$ cat src/rtl/pc_fetch_pkg.sv
// Shared types and constants for the fetch sequencer: FSM states, next-PC
// select codes and default vectors.
package pc_fetch_pkg;

  localparam int unsigned INSTR_BYTES       = 4;
  localparam logic [31:0] DEFAULT_RESET_VEC = 32'h0000_0000;
  localparam logic [31:0] DEFAULT_TRAP_VEC  = 32'h0000_0100;

  typedef enum logic [1:0] {
    ST_IDLE  = 2'd0,
    ST_FETCH = 2'd1,
    ST_DRAIN = 2'd2,
    ST_HOLD  = 2'd3
  } fetch_state_e;

  typedef enum logic [1:0] {
    PC_SEL_KEEP = 2'd0,
    PC_SEL_INC  = 2'd1,
    PC_SEL_TGT  = 2'd2,
    PC_SEL_PEND = 2'd3
  } pc_sel_e;

  function automatic logic is_misaligned(input logic [31:0] addr);
    return addr[1:0] != 2'b00;
  endfunction

endpackage

$ cat src/rtl/pc_fetch_ctrl_pc_next_sel.sv
// Combinational next-PC mux (keep / +4 / redirect target / pending target)
// with redirect sanitising; PC_FETCH_MISALIGN_CHECK_EN selects trap vs. mask.
module pc_next_sel
  import pc_fetch_pkg::*;
#(
  parameter logic [31:0] TRAP_VEC = DEFAULT_TRAP_VEC
) (
  input  logic [31:0] pc,
  input  logic [31:0] pend,
  input  logic [31:0] redirect_target,
  input  pc_sel_e     sel,
  output logic [31:0] target_eff,
  output logic [31:0] next_pc,
  output logic        misaligned
);

`ifdef PC_FETCH_MISALIGN_CHECK_EN
  assign misaligned = is_misaligned(redirect_target);
  assign target_eff = misaligned ? TRAP_VEC : redirect_target;
`else
  // Low target bits are dropped, so they and the trap vector are intentionally unused.
  logic unused_bits;
  assign unused_bits = ^{redirect_target[1:0], TRAP_VEC};
  assign misaligned  = 1'b0;
  assign target_eff  = {redirect_target[31:2], 2'b00};
`endif

  always_comb begin
    next_pc = pc;
    case (sel)
      PC_SEL_KEEP: next_pc = pc;
      PC_SEL_INC:  next_pc = pc + 32'(INSTR_BYTES);
      PC_SEL_TGT:  next_pc = target_eff;
      PC_SEL_PEND: next_pc = pend;
      default:     next_pc = pc;
    endcase
  end

endmodule

$ cat src/rtl/pc_fetch_ctrl.sv
// Fetch sequencer: owns the PC, issues instruction-memory requests and feeds
// decode through a one-entry buffer. Optional feature: PC_FETCH_MISALIGN_CHECK_EN.
module pc_fetch_ctrl
  import pc_fetch_pkg::*;
#(
  parameter logic [31:0] RESET_VEC = DEFAULT_RESET_VEC,
  parameter logic [31:0] TRAP_VEC  = DEFAULT_TRAP_VEC
) (
  input  logic         clk,
  input  logic         rst,
  input  logic         redirect_valid,
  input  logic [31:0]  redirect_target,
  input  logic         stall,
  output logic         imem_req,
  output logic [31:0]  imem_addr,
  input  logic         imem_ack,
  input  logic [31:0]  imem_rdata,
  output logic         if_valid,
  output logic [31:0]  if_pc,
  output logic [31:0]  if_instr,
  output logic         misalign_trap,
  output fetch_state_e dbg_state
);

  // Handshakes: imem_req/imem_addr come only from registered state and pc;
  // once imem_req is high the address holds until imem_ack is sampled high
  // (ack may arrive in the request cycle). Decode consumes when if_valid && !stall.

  fetch_state_e state_q, state_d;
  logic [31:0]  pc_q, pc_d;
  logic [31:0]  pend_q, pend_d;
  logic         if_valid_q, if_valid_d;
  logic [31:0]  if_pc_q, if_pc_d;
  logic [31:0]  if_instr_q, if_instr_d;
  logic         trap_q, trap_d;

  pc_sel_e      pc_sel;
  logic [31:0]  target_eff;
  logic         misaligned;
  logic         consume;

  pc_next_sel #(
    .TRAP_VEC(TRAP_VEC)
  ) u_pc_next_sel (
    .pc              (pc_q),
    .pend            (pend_q),
    .redirect_target (redirect_target),
    .sel             (pc_sel),
    .target_eff      (target_eff),
    .next_pc         (pc_d),
    .misaligned      (misaligned)
  );

  assign consume = if_valid_q && !stall;

  always_ff @(posedge clk) begin
    if (rst) begin
      state_q    <= ST_IDLE;
      pc_q       <= RESET_VEC;
      pend_q     <= 32'h0;
      if_valid_q <= 1'b0;
      if_pc_q    <= 32'h0;
      if_instr_q <= 32'h0;
      trap_q     <= 1'b0;
    end else begin
      state_q    <= state_d;
      pc_q       <= pc_d;
      pend_q     <= pend_d;
      if_valid_q <= if_valid_d;
      if_pc_q    <= if_pc_d;
      if_instr_q <= if_instr_d;
      trap_q     <= trap_d;
    end
  end

  always_comb begin
    state_d    = state_q;
    pend_d     = pend_q;
    if_valid_d = if_valid_q;
    if_pc_d    = if_pc_q;
    if_instr_d = if_instr_q;
    pc_sel     = PC_SEL_KEEP;
    trap_d     = 1'b0;

    case (state_q)
      ST_IDLE: state_d = ST_FETCH;

      ST_FETCH: begin
        if (imem_ack && redirect_valid) begin
          pc_sel = PC_SEL_TGT;
        end else if (imem_ack) begin
          if_valid_d = 1'b1;
          if_pc_d    = pc_q;
          if_instr_d = imem_rdata;
          pc_sel     = PC_SEL_INC;
          state_d    = ST_HOLD;
        end else if (redirect_valid) begin
          // Address must stay put until the outstanding response returns.
          pend_d  = target_eff;
          state_d = ST_DRAIN;
        end
      end

      ST_DRAIN: begin
        if (redirect_valid) pend_d = target_eff;
        if (imem_ack) begin
          pc_sel  = redirect_valid ? PC_SEL_TGT : PC_SEL_PEND;
          state_d = ST_FETCH;
        end
      end

      ST_HOLD: begin
        if (redirect_valid) begin
          if_valid_d = 1'b0;
          pc_sel     = PC_SEL_TGT;
          state_d    = ST_FETCH;
        end else if (consume) begin
          if_valid_d = 1'b0;
          state_d    = ST_FETCH;
        end
      end

      default: state_d = ST_IDLE;
    endcase

    if (state_q != ST_IDLE && redirect_valid && misaligned) trap_d = 1'b1;
  end

  assign imem_req      = (state_q == ST_FETCH) || (state_q == ST_DRAIN);
  assign imem_addr     = pc_q;
  assign if_valid      = if_valid_q;
  assign if_pc         = if_pc_q;
  assign if_instr      = if_instr_q;
  assign misalign_trap = trap_q;
  assign dbg_state     = state_q;

endmodule

$ cat config.mk
export PLATFORM = ihp-sg13g2
export DESIGN_NAME = pc_fetch_ctrl
export DESIGN_NICKNAME = d
export VERILOG_FILES = /design/src/rtl/pc_fetch_pkg.sv /design/src/rtl/pc_fetch_ctrl_pc_next_sel.sv /design/src/rtl/pc_fetch_ctrl.sv
export SDC_FILE = /design/constraint.sdc
export NUM_CORES = 1
export LEC_CHECK = 0
export BUFFER_PORTS_ARGS = -buffer_cell sg13g2_buf_2
export CORE_UTILIZATION = 55
export DETAILED_ROUTE_END_ITERATION = 6
export PLACE_DENSITY = 0.83
export SLEW_MARGIN = 20
export SYNTH_ARGS = -nofsm -noshare
export SYNTH_HDL_FRONTEND = slang
export SYNTH_SLANG_ARGS = --single-unit
$ cat constraint.sdc
create_clock -name clk -period 1.35 [get_ports clk]
set_input_delay 0.27 -clock clk [delete_from_list [all_inputs] [get_ports clk]]
set_output_delay 0.27 -clock clk [all_outputs]
set_load 0.005 [all_outputs]
$ cat ihp-sg13g2_excerpts/config.mk
# From ihp-sg13g2/config.mk (excerpt)
# The design's config.mk overrides what is set with ?=.
export DONT_USE_CELLS += \
sg13g2_lgcp_1 \
sg13g2_sighold \
sg13g2_slgcp_1 \
sg13g2_dfrbp_2
export IO_PLACER_V ?= Metal2
export IO_PLACER_H ?= Metal3
export MIN_ROUTING_LAYER    ?= Metal2
export MAX_ROUTING_LAYER    ?= Metal5
$ cat ihp-sg13g2_excerpts/tech.lef
# From ihp-sg13g2/lef/sg13g2_tech.lef (excerpt)
LAYER Metal1
  TYPE ROUTING ;
  DIRECTION HORIZONTAL ;
  PITCH 0.42 ;
  WIDTH 0.16 ;
END Metal1
LAYER Metal2
  TYPE ROUTING ;
  DIRECTION VERTICAL ;
  PITCH 0.48 ;
  WIDTH 0.20 ;
END Metal2
LAYER Metal3
  TYPE ROUTING ;
  DIRECTION HORIZONTAL ;
  PITCH 0.42 ;
  WIDTH 0.20 ;
END Metal3
LAYER Metal4
  TYPE ROUTING ;
  DIRECTION VERTICAL ;
  PITCH 0.48 ;
  WIDTH 0.20 ;
END Metal4
LAYER Metal5
  TYPE ROUTING ;
  DIRECTION HORIZONTAL ;
  PITCH 0.42 ;
  WIDTH 0.20 ;
END Metal5
# From ihp-sg13g2/lef/sg13g2_stdcell.lef (excerpt)
SITE CoreSite
  CLASS CORE ;
  SIZE 0.48 BY 3.78 ;
END CoreSite
$ cat ihp-sg13g2_excerpts/setRC.tcl
# From ihp-sg13g2/setRC.tcl (excerpt)
# kohm/um and pF/um, for estimates until the routed wires are extracted.
set_layer_rc -layer Metal2 -resistance 2.53519E-03 -capacitance 1.69121E-04
set_layer_rc -layer Metal3 -resistance 1.54329E-03 -capacitance 1.82832E-04
set_layer_rc -layer Metal4 -resistance 6.31424E-04 -capacitance 1.66454E-04
set_layer_rc -layer Metal5 -resistance 6.84051E-04 -capacitance 8.57431E-05
set_wire_rc -signal -resistance 2.07259E-03 -capacitance 1.73072E-04
set_wire_rc -clock -resistance 2.48603E-03 -capacitance 1.44812E-04
$ cat ihp-sg13g2_excerpts/cells.lib
/* An excerpt, not the whole library; the values are those that the flow read. Cells: for some kinds
   of gate, the type with the most instances after synthesis of the first run. Some cells of the
   worst setup path after layout of the first run are included. Delay tables are given for some arcs
   of that path. Where several tables fit an arc's edges, the slowest sets its delay; tables that
   set no delay on this path are left out. Everything else is left out. */
/* ihp-sg13g2/lib/sg13g2_stdcell_typ_1p20V_25C.lib */
library (sg13g2_stdcell_typ_1p20V_25C) {
  delay_model : table_lookup;
  capacitive_load_unit (1,pf);
  leakage_power_unit : "1pW";
  time_unit : "1ns";
  voltage_unit : "1V";
  input_threshold_pct_fall : 50;
  input_threshold_pct_rise : 50;
  nom_temperature : 25;
  nom_voltage : 1.2;
  output_threshold_pct_fall : 50;
  output_threshold_pct_rise : 50;
  slew_lower_threshold_pct_fall : 20;
  slew_lower_threshold_pct_rise : 20;
  slew_upper_threshold_pct_fall : 80;
  slew_upper_threshold_pct_rise : 80;
  operating_conditions (sg13g2_stdcell_typ_1p20V_25C) {
    process : 1;
    temperature : 25;
    voltage : 1.2;
  }
  lu_table_template (TIMING_DELAY_7x7ds1) {
    variable_1 : input_net_transition;
    variable_2 : total_output_net_capacitance;
  }
  cell (sg13g2_a21oi_1) {
    area : 9.072;
    cell_leakage_power : 114.477;
    pin (Y) {
      direction : "output";
      function : "!((A1*A2)+B1)";
    }
    pin (A1) {
      direction : "input";
      capacitance : 0.00301392;
    }
    pin (A2) {
      direction : "input";
      capacitance : 0.00304949;
    }
    pin (B1) {
      direction : "input";
      capacitance : 0.00287829;
    }
  }
  cell (sg13g2_a221oi_1) {
    area : 14.5152;
    pin (Y) {
      direction : "output";
      function : "!((A1*A2)+(B1*B2)+C1)";
      timing () {
        related_pin : "B2";
        timing_sense : negative_unate;
        timing_type : combinational;
        when : "(A1 * !A2 * B1 * !C1)";
        cell_rise (TIMING_DELAY_7x7ds1) {
          index_1 ("0.0186, 0.0966, 0.174, 0.3294, 0.6408, 1.263, 2.5074");
          index_2 ("0.001, 0.0234, 0.039, 0.0648, 0.108, 0.18, 0.3");
          values ( \
            "0.107336, 0.3069, 0.444153, 0.670791, 1.05023, 1.68157, 2.73412", \
            "0.136267, 0.33759, 0.475176, 0.70241, 1.08132, 1.71433, 2.76564", \
            "0.157489, 0.364341, 0.502094, 0.729024, 1.10886, 1.74051, 2.79396", \
            "0.190059, 0.415989, 0.55627, 0.784059, 1.16386, 1.79589, 2.8489", \
            "0.23475, 0.5061, 0.657984, 0.894278, 1.27707, 1.90975, 2.9628", \
            "0.292029, 0.639331, 0.81966, 1.08393, 1.48967, 2.13348, 3.18669", \
            "0.375875, 0.83052, 1.06028, 1.38107, 1.84952, 2.54799, 3.6347" \
          );
        }
      }
    }
    pin (A1) {
      direction : "input";
      capacitance : 0.00296655;
    }
    pin (A2) {
      direction : "input";
      capacitance : 0.00300247;
    }
    pin (B1) {
      direction : "input";
      capacitance : 0.00292453;
    }
    pin (B2) {
      direction : "input";
      capacitance : 0.00302059;
    }
    pin (C1) {
      direction : "input";
      capacitance : 0.0028559;
    }
  }
  cell (sg13g2_dfrbpq_1) {
    area : 48.9888;
    cell_leakage_power : 510.516;
    pin (Q) {
      direction : "output";
      function : "IQ";
      timing () {
        related_pin : "CLK";
        timing_sense : non_unate;
        timing_type : rising_edge;
        cell_rise (TIMING_DELAY_7x7ds1) {
          index_1 ("0.0186, 0.0966, 0.174, 0.3294, 0.6408, 1.263, 2.5074");
          index_2 ("0.001, 0.0234, 0.039, 0.0648, 0.108, 0.18, 0.3");
          values ( \
            "0.156312, 0.221556, 0.264872, 0.336742, 0.456284, 0.655461, 0.98727", \
            "0.193883, 0.259702, 0.303134, 0.374646, 0.494267, 0.693571, 1.02603", \
            "0.219552, 0.28525, 0.328671, 0.400172, 0.519756, 0.718981, 1.05283", \
            "0.258003, 0.323679, 0.367198, 0.438686, 0.558207, 0.75734, 1.0894", \
            "0.313349, 0.378983, 0.422406, 0.494019, 0.613563, 0.812697, 1.14462", \
            "0.389671, 0.455303, 0.498808, 0.570266, 0.689911, 0.889149, 1.22102", \
            "0.492522, 0.55849, 0.601935, 0.673454, 0.793027, 0.992345, 1.32417" \
          );
        }
      }
    }
    pin (CLK) {
      direction : "input";
      capacitance : 0.00276968;
    }
    pin (D) {
      direction : "input";
      capacitance : 0.00141962;
    }
    pin (RESET_B) {
      direction : "input";
      capacitance : 0.00508666;
    }
    ff (IQ,IQN) {
      clear : "RESET_B'";
      clocked_on : "CLK";
      next_state : "D";
    }
  }
  cell (sg13g2_nand2_1) {
    area : 7.2576;
    cell_leakage_power : 81.2456;
    pin (Y) {
      direction : "output";
      function : "!(A*B)";
    }
    pin (A) {
      direction : "input";
      capacitance : 0.00288593;
    }
    pin (B) {
      direction : "input";
      capacitance : 0.00297812;
    }
  }
}
Cells and area after synthesis of the first run, for the excerpt's cell types
{"cell_type": "nand2_1", "n": 204, "total_area_um2": 1480.6}
{"cell_type": "a21oi_1", "n": 134, "total_area_um2": 1215.6}
{"cell_type": "dfrbpq_1", "n": 125, "total_area_um2": 6123.6}
{"cell_type": "a221oi_1", "n": 20, "total_area_um2": 290.3}
{"cell_type": "types not in the excerpt (28)", "n": 305, "total_area_um2": 2809.9}
{"cell_type": "total", "n": 788, "total_area_um2": 11920.0}

Worst setup path after layout of the first run, arc by arc
Loads are pin plus wire capacitance. Wire resistance can move a delay away from a plain table lookup.
{"block": "layout_launch", "kind": "reg2reg", "launch_clk_at_ns": 0.3661}
{"cell_type": "dfrbpq_1", "pins": "CLK -> Q", "edge_in_out": "rise -> rise", "wire_delay_in_ns": 0.0000, "input_transition_ns": 0.0243, "output_load_pF": 0.0277, "cell_delay_ns": 0.2362}
{"cell_type": "buf_2", "pins": "A -> X", "edge_in_out": "rise -> rise", "wire_delay_in_ns": 0.0002, "input_transition_ns": 0.1181, "output_load_pF": 0.0332, "cell_delay_ns": 0.1502}
{"cell_type": "nor2_1", "pins": "A -> Y", "edge_in_out": "rise -> fall", "wire_delay_in_ns": 0.0003, "input_transition_ns": 0.0784, "output_load_pF": 0.0030, "cell_delay_ns": 0.0514}
{"cell_type": "buf_2", "pins": "A -> X", "edge_in_out": "fall -> fall", "wire_delay_in_ns": 0.0000, "input_transition_ns": 0.0318, "output_load_pF": 0.0323, "cell_delay_ns": 0.1088}
{"cell_type": "a221oi_1", "pins": "B2 -> Y", "edge_in_out": "fall -> rise", "wire_delay_in_ns": 0.0006, "input_transition_ns": 0.0617, "output_load_pF": 0.0121, "cell_delay_ns": 0.2225}
{"cell_type": "buf_2", "pins": "A -> X", "edge_in_out": "rise -> rise", "wire_delay_in_ns": 0.0002, "input_transition_ns": 0.2113, "output_load_pF": 0.0181, "cell_delay_ns": 0.1534}
{"cell_type": "o21ai_1", "pins": "A2 -> Y", "edge_in_out": "rise -> fall", "wire_delay_in_ns": 0.0004, "input_transition_ns": 0.0529, "output_load_pF": 0.0101, "cell_delay_ns": 0.0898}
{"cell_type": "nor4_2", "pins": "B -> Y", "edge_in_out": "fall -> rise", "wire_delay_in_ns": 0.0002, "input_transition_ns": 0.0757, "output_load_pF": 0.0044, "cell_delay_ns": 0.1458}
{"block": "layout_capture", "arrival_ns": 1.5261, "required_time_ns": 1.5757, "path_slack_ns": 0.0496}

==> flow_metrics.env, run 1 <==
export IMPL_run_status="complete, but fails checks"
export IMPL_failed_checks="max-fanout violations"
export IMPL_final_hold_viol_count=0
export IMPL_routed_via_count=6774
export IMPL_post_synth_main_area_contributors="dfrbpq_1, nand2_1, a21oi_1"
export IMPL_ys_warn_count=1
export IMPL_finalSetupViolations=0
export IMPL_report_final_slew_viol_count=0
export IMPL_ctsHoldBuffers=0
export IMPL_start_kind="flop"
export IMPL_avgRoutedWirePerCell_microns=24.0
export IMPL_mappedNetlistArea_sq_mm=0.0119
export IMPL_r2r_worst_path_cells=7
export IMPL_wirelength_metal2_microns=15600
export IMPL_rr_startpoint="dbg_state[1]"
export IMPL_metal3_length_microns=11800
export IMPL_finalCriticalPeriod_ns=1.30
export IMPL_route_detailed_vias_per_inst=5.60
export IMPL_power_density_relative_to_cell_area_mw_per_mm2=665
export IMPL_drv_max_cap_violation_count=0
export IMPL_grt_use_total_pct=11.6
export IMPL_number_of_antenna_violations_at_the_first_check_in_global_routing=0
export IMPL_number_of_levels_the_h_tree_was_split_into=5
export IMPL_die_width_microns=182
export IMPL_postSynthRegisterBits=125
export IMPL_fp_coreArea_sq_mm=0.0211
export IMPL_postPlaceCellArea_sq_mm=0.0150
export IMPL_cp_max_fo=8
export IMPL_synth_top_area_cell="dfrbpq_1"
export IMPL_finalCritPeriodShare_pct=96.3
export IMPL_root_buffer="buf_8"
export IMPL_nNetsFinal=1277
export IMPL_num_rows=38
export IMPL_first_global_vias=6814
export IMPL_crit_required_ns=1.58
export IMPL_total_leakage_power_nw=402
export IMPL_grt_remaining_overflow=0
export IMPL_clock_tree_from_tritoncts="done"
export IMPL_routed_wl_metal4_microns=1610
export IMPL_fmax_mhz=769
export IMPL_port_buffers=162
export IMPL_synthesis_instances=788
export IMPL_clock_sinks=125
export IMPL_synth_cell_types=32
export IMPL_postSynth_topFlopCell="dfrbpq_1"
export IMPL_n_tap_cell=0
export IMPL_synth_avg_cell_area_sq_um=15.1
export IMPL_n_antenna_cell=0
export IMPL_insertion_delay_ns=0.37
export IMPL_topRoutingLayerUsed="Metal4"
export IMPL_worst_endpoint_arrival_ns=1.53
export IMPL_stdcell_count=1209
export IMPL_detail_route_wirelength_microns=29000
export IMPL_rrSetupSlack_ns=0.05
export IMPL_fp_dieArea_sq_mm=0.0332
export IMPL_ioPinCount=170
export IMPL_drc_errors=0
export IMPL_clock_skew_ns=0.00734
export IMPL_grt_max_degree=17
export IMPL_yosys_area_top_type_share_pct=51.4
export IMPL_worstSetupEndpoint="imem_addr[24]"
export IMPL_critical_path_endpoint_type="flop"
export IMPL_gp_congestion=0.497
export IMPL_cts_reportedPaths_clkPinSlew_ns=0.02
export IMPL_fillCellCount=874
export IMPL_dpl_cell_count=1144
export IMPL_dp_hpwl_microns=21800
export IMPL_seq_area_frac_synth_pct=51.4
export IMPL_worst_hold_margin_ns=0.0739
export IMPL_critPathLaunch="dbg_state[1]"
export IMPL_finalInstanceArea_sq_mm=0.0166
export IMPL_areaGrowthSynthToFinish_pct=39.7
export IMPL_numCtsBuffers=49
export IMPL_path_class="flop to flop"
export IMPL_ant_nets=0
export IMPL_tightestPinTransition_ns=0.235
export IMPL_floorplan_die_height_microns=182
export IMPL_path_category_of_the_worst_min_delay_check="input port to flop"
export IMPL_drt_iter0_drc=406
export IMPL_fanout_violations=1
export IMPL_first_pass_grt_wire_length_microns=44600
export IMPL_vdd_ir_drop_worst_mv=9.77
export IMPL_drt_pass1_iter_count=5
export IMPL_fin_setup_tns_ns=0
export IMPL_timing_max_slew_rel_slack_pct=90.6
export IMPL_initial_utilization_pct=56.5
export IMPL_drive_above_1_share_pct=22.1
export IMPL_rr_endpoint="imem_addr[24]"
export IMPL_clock_tree_buffer_depth=3
[cells in the mapped netlist, types with 5 or more instances]
cell and number:
a22oi_1 17, nor4_1 9, inv_1 26, buf_2 29, dfrbpq_1 125, and3_1 5
a21oi_1 134, nand2b_1 13, nor2_1 25, nand2_1 204, buf_1 43, nand4_1 14
a21o_1 15, o21ai_1 39, nor3_1 16, a221oi_1 20, nand3_1 12, and2_1 14
[logic make-up after synthesis]
group / Yosys count / synth area share (%)
DFF: 125 / 51.4
buffers and inverters: 101 / 6.45
and+or+nand+nor: 329 / 22.5
AOI/OAI and AO/OA: 225 / 18.7
xor gates and xnor gates: 2 / 0.244
muxes: 4 / 0.609
other: 2 / 0.122
[flip-flops by register name (all words and copies together) (netlist names)]
register	cells
if_valid	1
pend_q	30
if_pc	30
dbg_state	2
imem_addr	30
if_instr	32
[routing by layer]
metal   vias up  GRT usage, %
Metal1     3511             -
Metal5        -             0
Metal3      252          17.0
Metal2     3011          30.4
Metal4        0         0.405
[placed cells by master, fill, tap and decap left out, types with 4 or more instances in the layout]
master / synthesis / final
nor2b_1: 4 / 4
tielo: 1 / 5
dfrbpq_1: 125 / 124
nand2b_1: 13 / 12
buf_1: 43 / 108
a21oi_1: 134 / 134
mux2_1: 4 / 4
a22oi_1: 17 / 17
o21ai_1: 39 / 39
inv_1: 26 / 28
and3_1: 5 / 5
buf_16: 0 / 16
buf_2: 29 / 189
buf_4: 2 / 9
buf_8: 1 / 43
a221oi_1: 20 / 20
nor4_1: 9 / 7
tiehi: 1 / 125
a21o_1: 15 / 15
and2_1: 14 / 13
nand3_1: 12 / 12
nor2_1: 25 / 25
nor3_1: 16 / 15
nand2_1: 204 / 204
nand4_1: 14 / 14
[power by group]
part	total (mW)	switching [mW]	internal, mW
clock network	4.93	1.42	3.51
registers	5.28	0.0666	5.21
logic	0.851	0.495	0.356
total	11.1	1.98	9.08
[worst max-delay path, cell delays in order (launching register included)]
cell and delay, ns:
dfrbpq_1 0.24, buf_2 0.15, nor2_1 0.05, buf_2 0.11, a221oi_1 0.22, buf_2 0.15
o21ai_1 0.09, nor4_2 0.15
[what timing repair did]
action                                  in CTS  in global routing
gates resized for setup                      2                 11
endpoints found under the setup margin      17                 93
pin swaps                                    0                  8
setup buffers                                0                 13
[stage by stage]
step | setup WS (ns) | power (mW) | util, %
after floorplan | 0.126 | 5.74 | -
after global placement | -0.0241 | 6.11 | 70.9
after detailed placement | -0.0655 | 6.13 | 70.9
after CTS | 0.00397 | 11.1 | 78.2
after global routing | -0.0307 | 11.4 | 78.9
final | 0.0496 | 11.1 | 78.9
[final cells by class]
| class | count | area, sq um | share of cell area [%] |
|---|---|---|---|
| tie cells | 130 | 943 | 5.67 |
| multi-input cells | 560 | 5050 | 30.3 |
| clock inverters | 3 | 16.3 | 0.0981 |
| repair buffers | 316 | 2860 | 17.2 |
| inverters | 26 | 143 | 0.861 |
| flip-flops and latches | 125 | 6130 | 36.8 |
| clock buffers | 49 | 1500 | 9.03 |
[worst min-delay path by stage]
stage,startpoint,endpoint,cells past startpoint
after floorplan,pend_q[25],pend_q[25],2
after global placement,pend_q[23],pend_q[23],2
after detailed placement,if_instr[8],if_instr[8],2
after CTS,imem_rdata[25],if_instr[25],3
after global routing,imem_rdata[17],if_instr[17],3
final,imem_rdata[29],if_instr[29],3
Note: power is estimated with default switching activity, not from simulation.
==> run 2, diff against run 1 <==
REMOVE_ABC_BUFFERS = 1   (was unset)
==> flow_metrics.env, run 2 (synthesis results as in run 1) <==
export IMPL_fp_coreArea_sq_mm=0.0211
export IMPL_worst_hold_margin_ns=0.0697
export IMPL_routed_wl_metal4_microns=1310
export IMPL_metal3_length_microns=12400
export IMPL_run_status="complete, but fails checks"
export IMPL_gp_congestion=0.509
export IMPL_timing_hold_worst_start="imem_rdata[13]"
export IMPL_worst_endpoint_arrival_ns=1.52
export IMPL_grt_max_degree=17
export IMPL_root_buffer="buf_8"
export IMPL_r2r_worst_path_cells=6
export IMPL_cp_max_fo=7
export IMPL_n_antenna_cell=0
export IMPL_place_worst_setup_slack_ns=-0.0491
export IMPL_path_category_of_the_worst_min_delay_check="input port to flop"
export IMPL_rrSetupSlack_ns=0.04
export IMPL_hold_path_endpoint="if_instr[13]"
export IMPL_drive_above_1_share_pct=22.1
export IMPL_tightestPinTransition_ns=0.318
export IMPL_die_width_microns=182
export IMPL_numCtsBuffers=49
export IMPL_cp_num_buf_inv=1
export IMPL_clock_sinks=125
export IMPL_routed_via_count=6691
export IMPL_fin_setup_tns_ns=0
export IMPL_critical_path_endpoint_type="flop"
export IMPL_port_buffers=162
export IMPL_fillCellCount=914
export IMPL_vdd_ir_drop_worst_mv=15.3
export IMPL_ioPinCount=170
export IMPL_detail_route_wirelength_microns=28300
export IMPL_areaGrowthSynthToFinish_pct=39.0
export IMPL_wirelength_metal2_microns=14600
export IMPL_worst_path_max_delay_cell="and4_2"
export IMPL_first_global_vias=6740
export IMPL_grt_remaining_overflow=0
export IMPL_fp_dieArea_sq_mm=0.0332
export IMPL_fin_ws_ns=0.0369
export IMPL_finalSetupViolations=0
export IMPL_mostFrequentLayoutCell="nand2_1"
export IMPL_clock_tree_from_tritoncts="done"
export IMPL_power_density_relative_to_cell_area_mw_per_mm2=667
export IMPL_cp_cell_sequence="buf_1 > and4_2 > and2_1 > nand3_1 > a21o_1 > a221oi_1"
export IMPL_timing_critical_path_max_delay_family="simple AND/OR/NAND/NOR gates"
export IMPL_crit_required_ns=1.55
export IMPL_topRoutingLayerUsed="Metal4"
export IMPL_start_kind="flop"
export IMPL_first_pass_grt_wire_length_microns=44200
export IMPL_clock_skew_ns=0.0181
export IMPL_drc_errors=0
export IMPL_crit_path_max_incr_delay_ns=0.28
export IMPL_drv_max_cap_violation_count=0
export IMPL_drt_pass1_iter_count=5
export IMPL_grt_use_total_pct=11.4
export IMPL_most_common_layout_cells="nand2_1, buf_2, a21oi_1, tiehi, dfrbpq_1"
export IMPL_initial_utilization_pct=56.5
export IMPL_dp_hpwl_microns=21400
export IMPL_nNetsFinal=1267
export IMPL_rr_startpoint="imem_addr[3]"
export IMPL_avgRoutedWirePerCell_microns=23.6
export IMPL_timing_max_slew_rel_slack_pct=87.3
export IMPL_final_util_pct=78.5
export IMPL_floorplan_die_height_microns=182
export IMPL_final_hold_viol_count=0
export IMPL_insertion_delay_ns=0.37
export IMPL_fin_total_pwr_mw=11.1
export IMPL_n_tap_cell=0
export IMPL_total_leakage_power_nw=400
export IMPL_number_of_antenna_violations_at_the_first_check_in_global_routing=0
export IMPL_finalCriticalPeriod_ns=1.31
export IMPL_ant_nets=0
export IMPL_report_final_slew_viol_count=0
export IMPL_largest_reg_flops=32
export IMPL_number_of_levels_the_h_tree_was_split_into=5
export IMPL_finalCritPeriodShare_pct=97.3
export IMPL_rr_endpoint="imem_addr[12]"
export IMPL_num_rows=38
export IMPL_route_detailed_vias_per_inst=5.58
export IMPL_fmax_mhz=762
export IMPL_drt_iter0_drc=443
export IMPL_path_class="flop to flop"
export IMPL_failed_checks="max-fanout violations"
export IMPL_cts_reportedPaths_clkPinSlew_ns=0.02
export IMPL_clock_tree_buffer_depth=3
export IMPL_min_delay_path_depth=3
export IMPL_fanout_violations=1
export IMPL_ctsHoldBuffers=0
-- run 2: cell count changes in the layout (fill, tap and decap cells not counted), sizes merged --
cell  before  now
buf      365  355
-- run 2: area by class of cell --
class | count | area (sq um) | share of cell area (%)
clock buffer | 49 | 1500 | 9.08
tie | 130 | 943 | 5.69
clock inverter | 3 | 16.3 | 0.0986
sequential | 125 | 6130 | 37.0
multi-input combinational | 560 | 5030 | 30.4
inverter | 26 | 142 | 0.854
timing repair buffer | 306 | 2800 | 16.9
-- run 2: routing by layer --
| metal | vias to the layer above | track usage, % |
|---|---|---|
| Metal1 | 3483 | - |
| Metal3 | 212 | 17.4 |
| Metal5 | - | 0 |
| Metal2 | 2996 | 29.1 |
| Metal4 | 0 | 0.297 |
-- run 2: worst max path at each step --
| stage | from | endpoint | cells past startpoint |
|---|---|---|---|
| after floorplan | dbg_state[0] | imem_addr[16] | 5 |
| after global placement | redirect_valid | imem_addr[2] | 9 |
| after detailed placement | imem_ack | imem_addr[10] | 8 |
| after CTS | imem_addr[3] | imem_addr[29] | 7 |
| after global routing | imem_addr[2] | imem_addr[30] | 7 |
| final | imem_addr[3] | imem_addr[12] | 6 |
-- run 2: worst min-delay path, stage by stage --
cell and delay [ns]:
buf_2 0.06, nand2_1 0.03, a21oi_1 0.05
-- run 2: per-stage QoR --
step / instances / area (sq um)
2_1_floorplan: 841 / 12200
3_3_place_gp: 1141 / 15000
3_5_place_dp: 1141 / 15000
4_1_cts: 1193 / 16500
5_1_grt: 1199 / 16600
6_report: 1199 / 16600
-- run 2: repair_timing --
item,CTS,global route
setup buffers,0,6
gates resized for setup,0,10
endpoints found under the setup margin,0,73
hold endpoints to repair,0,0
-- run 2: where the power goes --
group	internal (mW)	switching [mW]
clock	3.51	1.40
sequential	5.21	0.0677
combinational	0.362	0.491
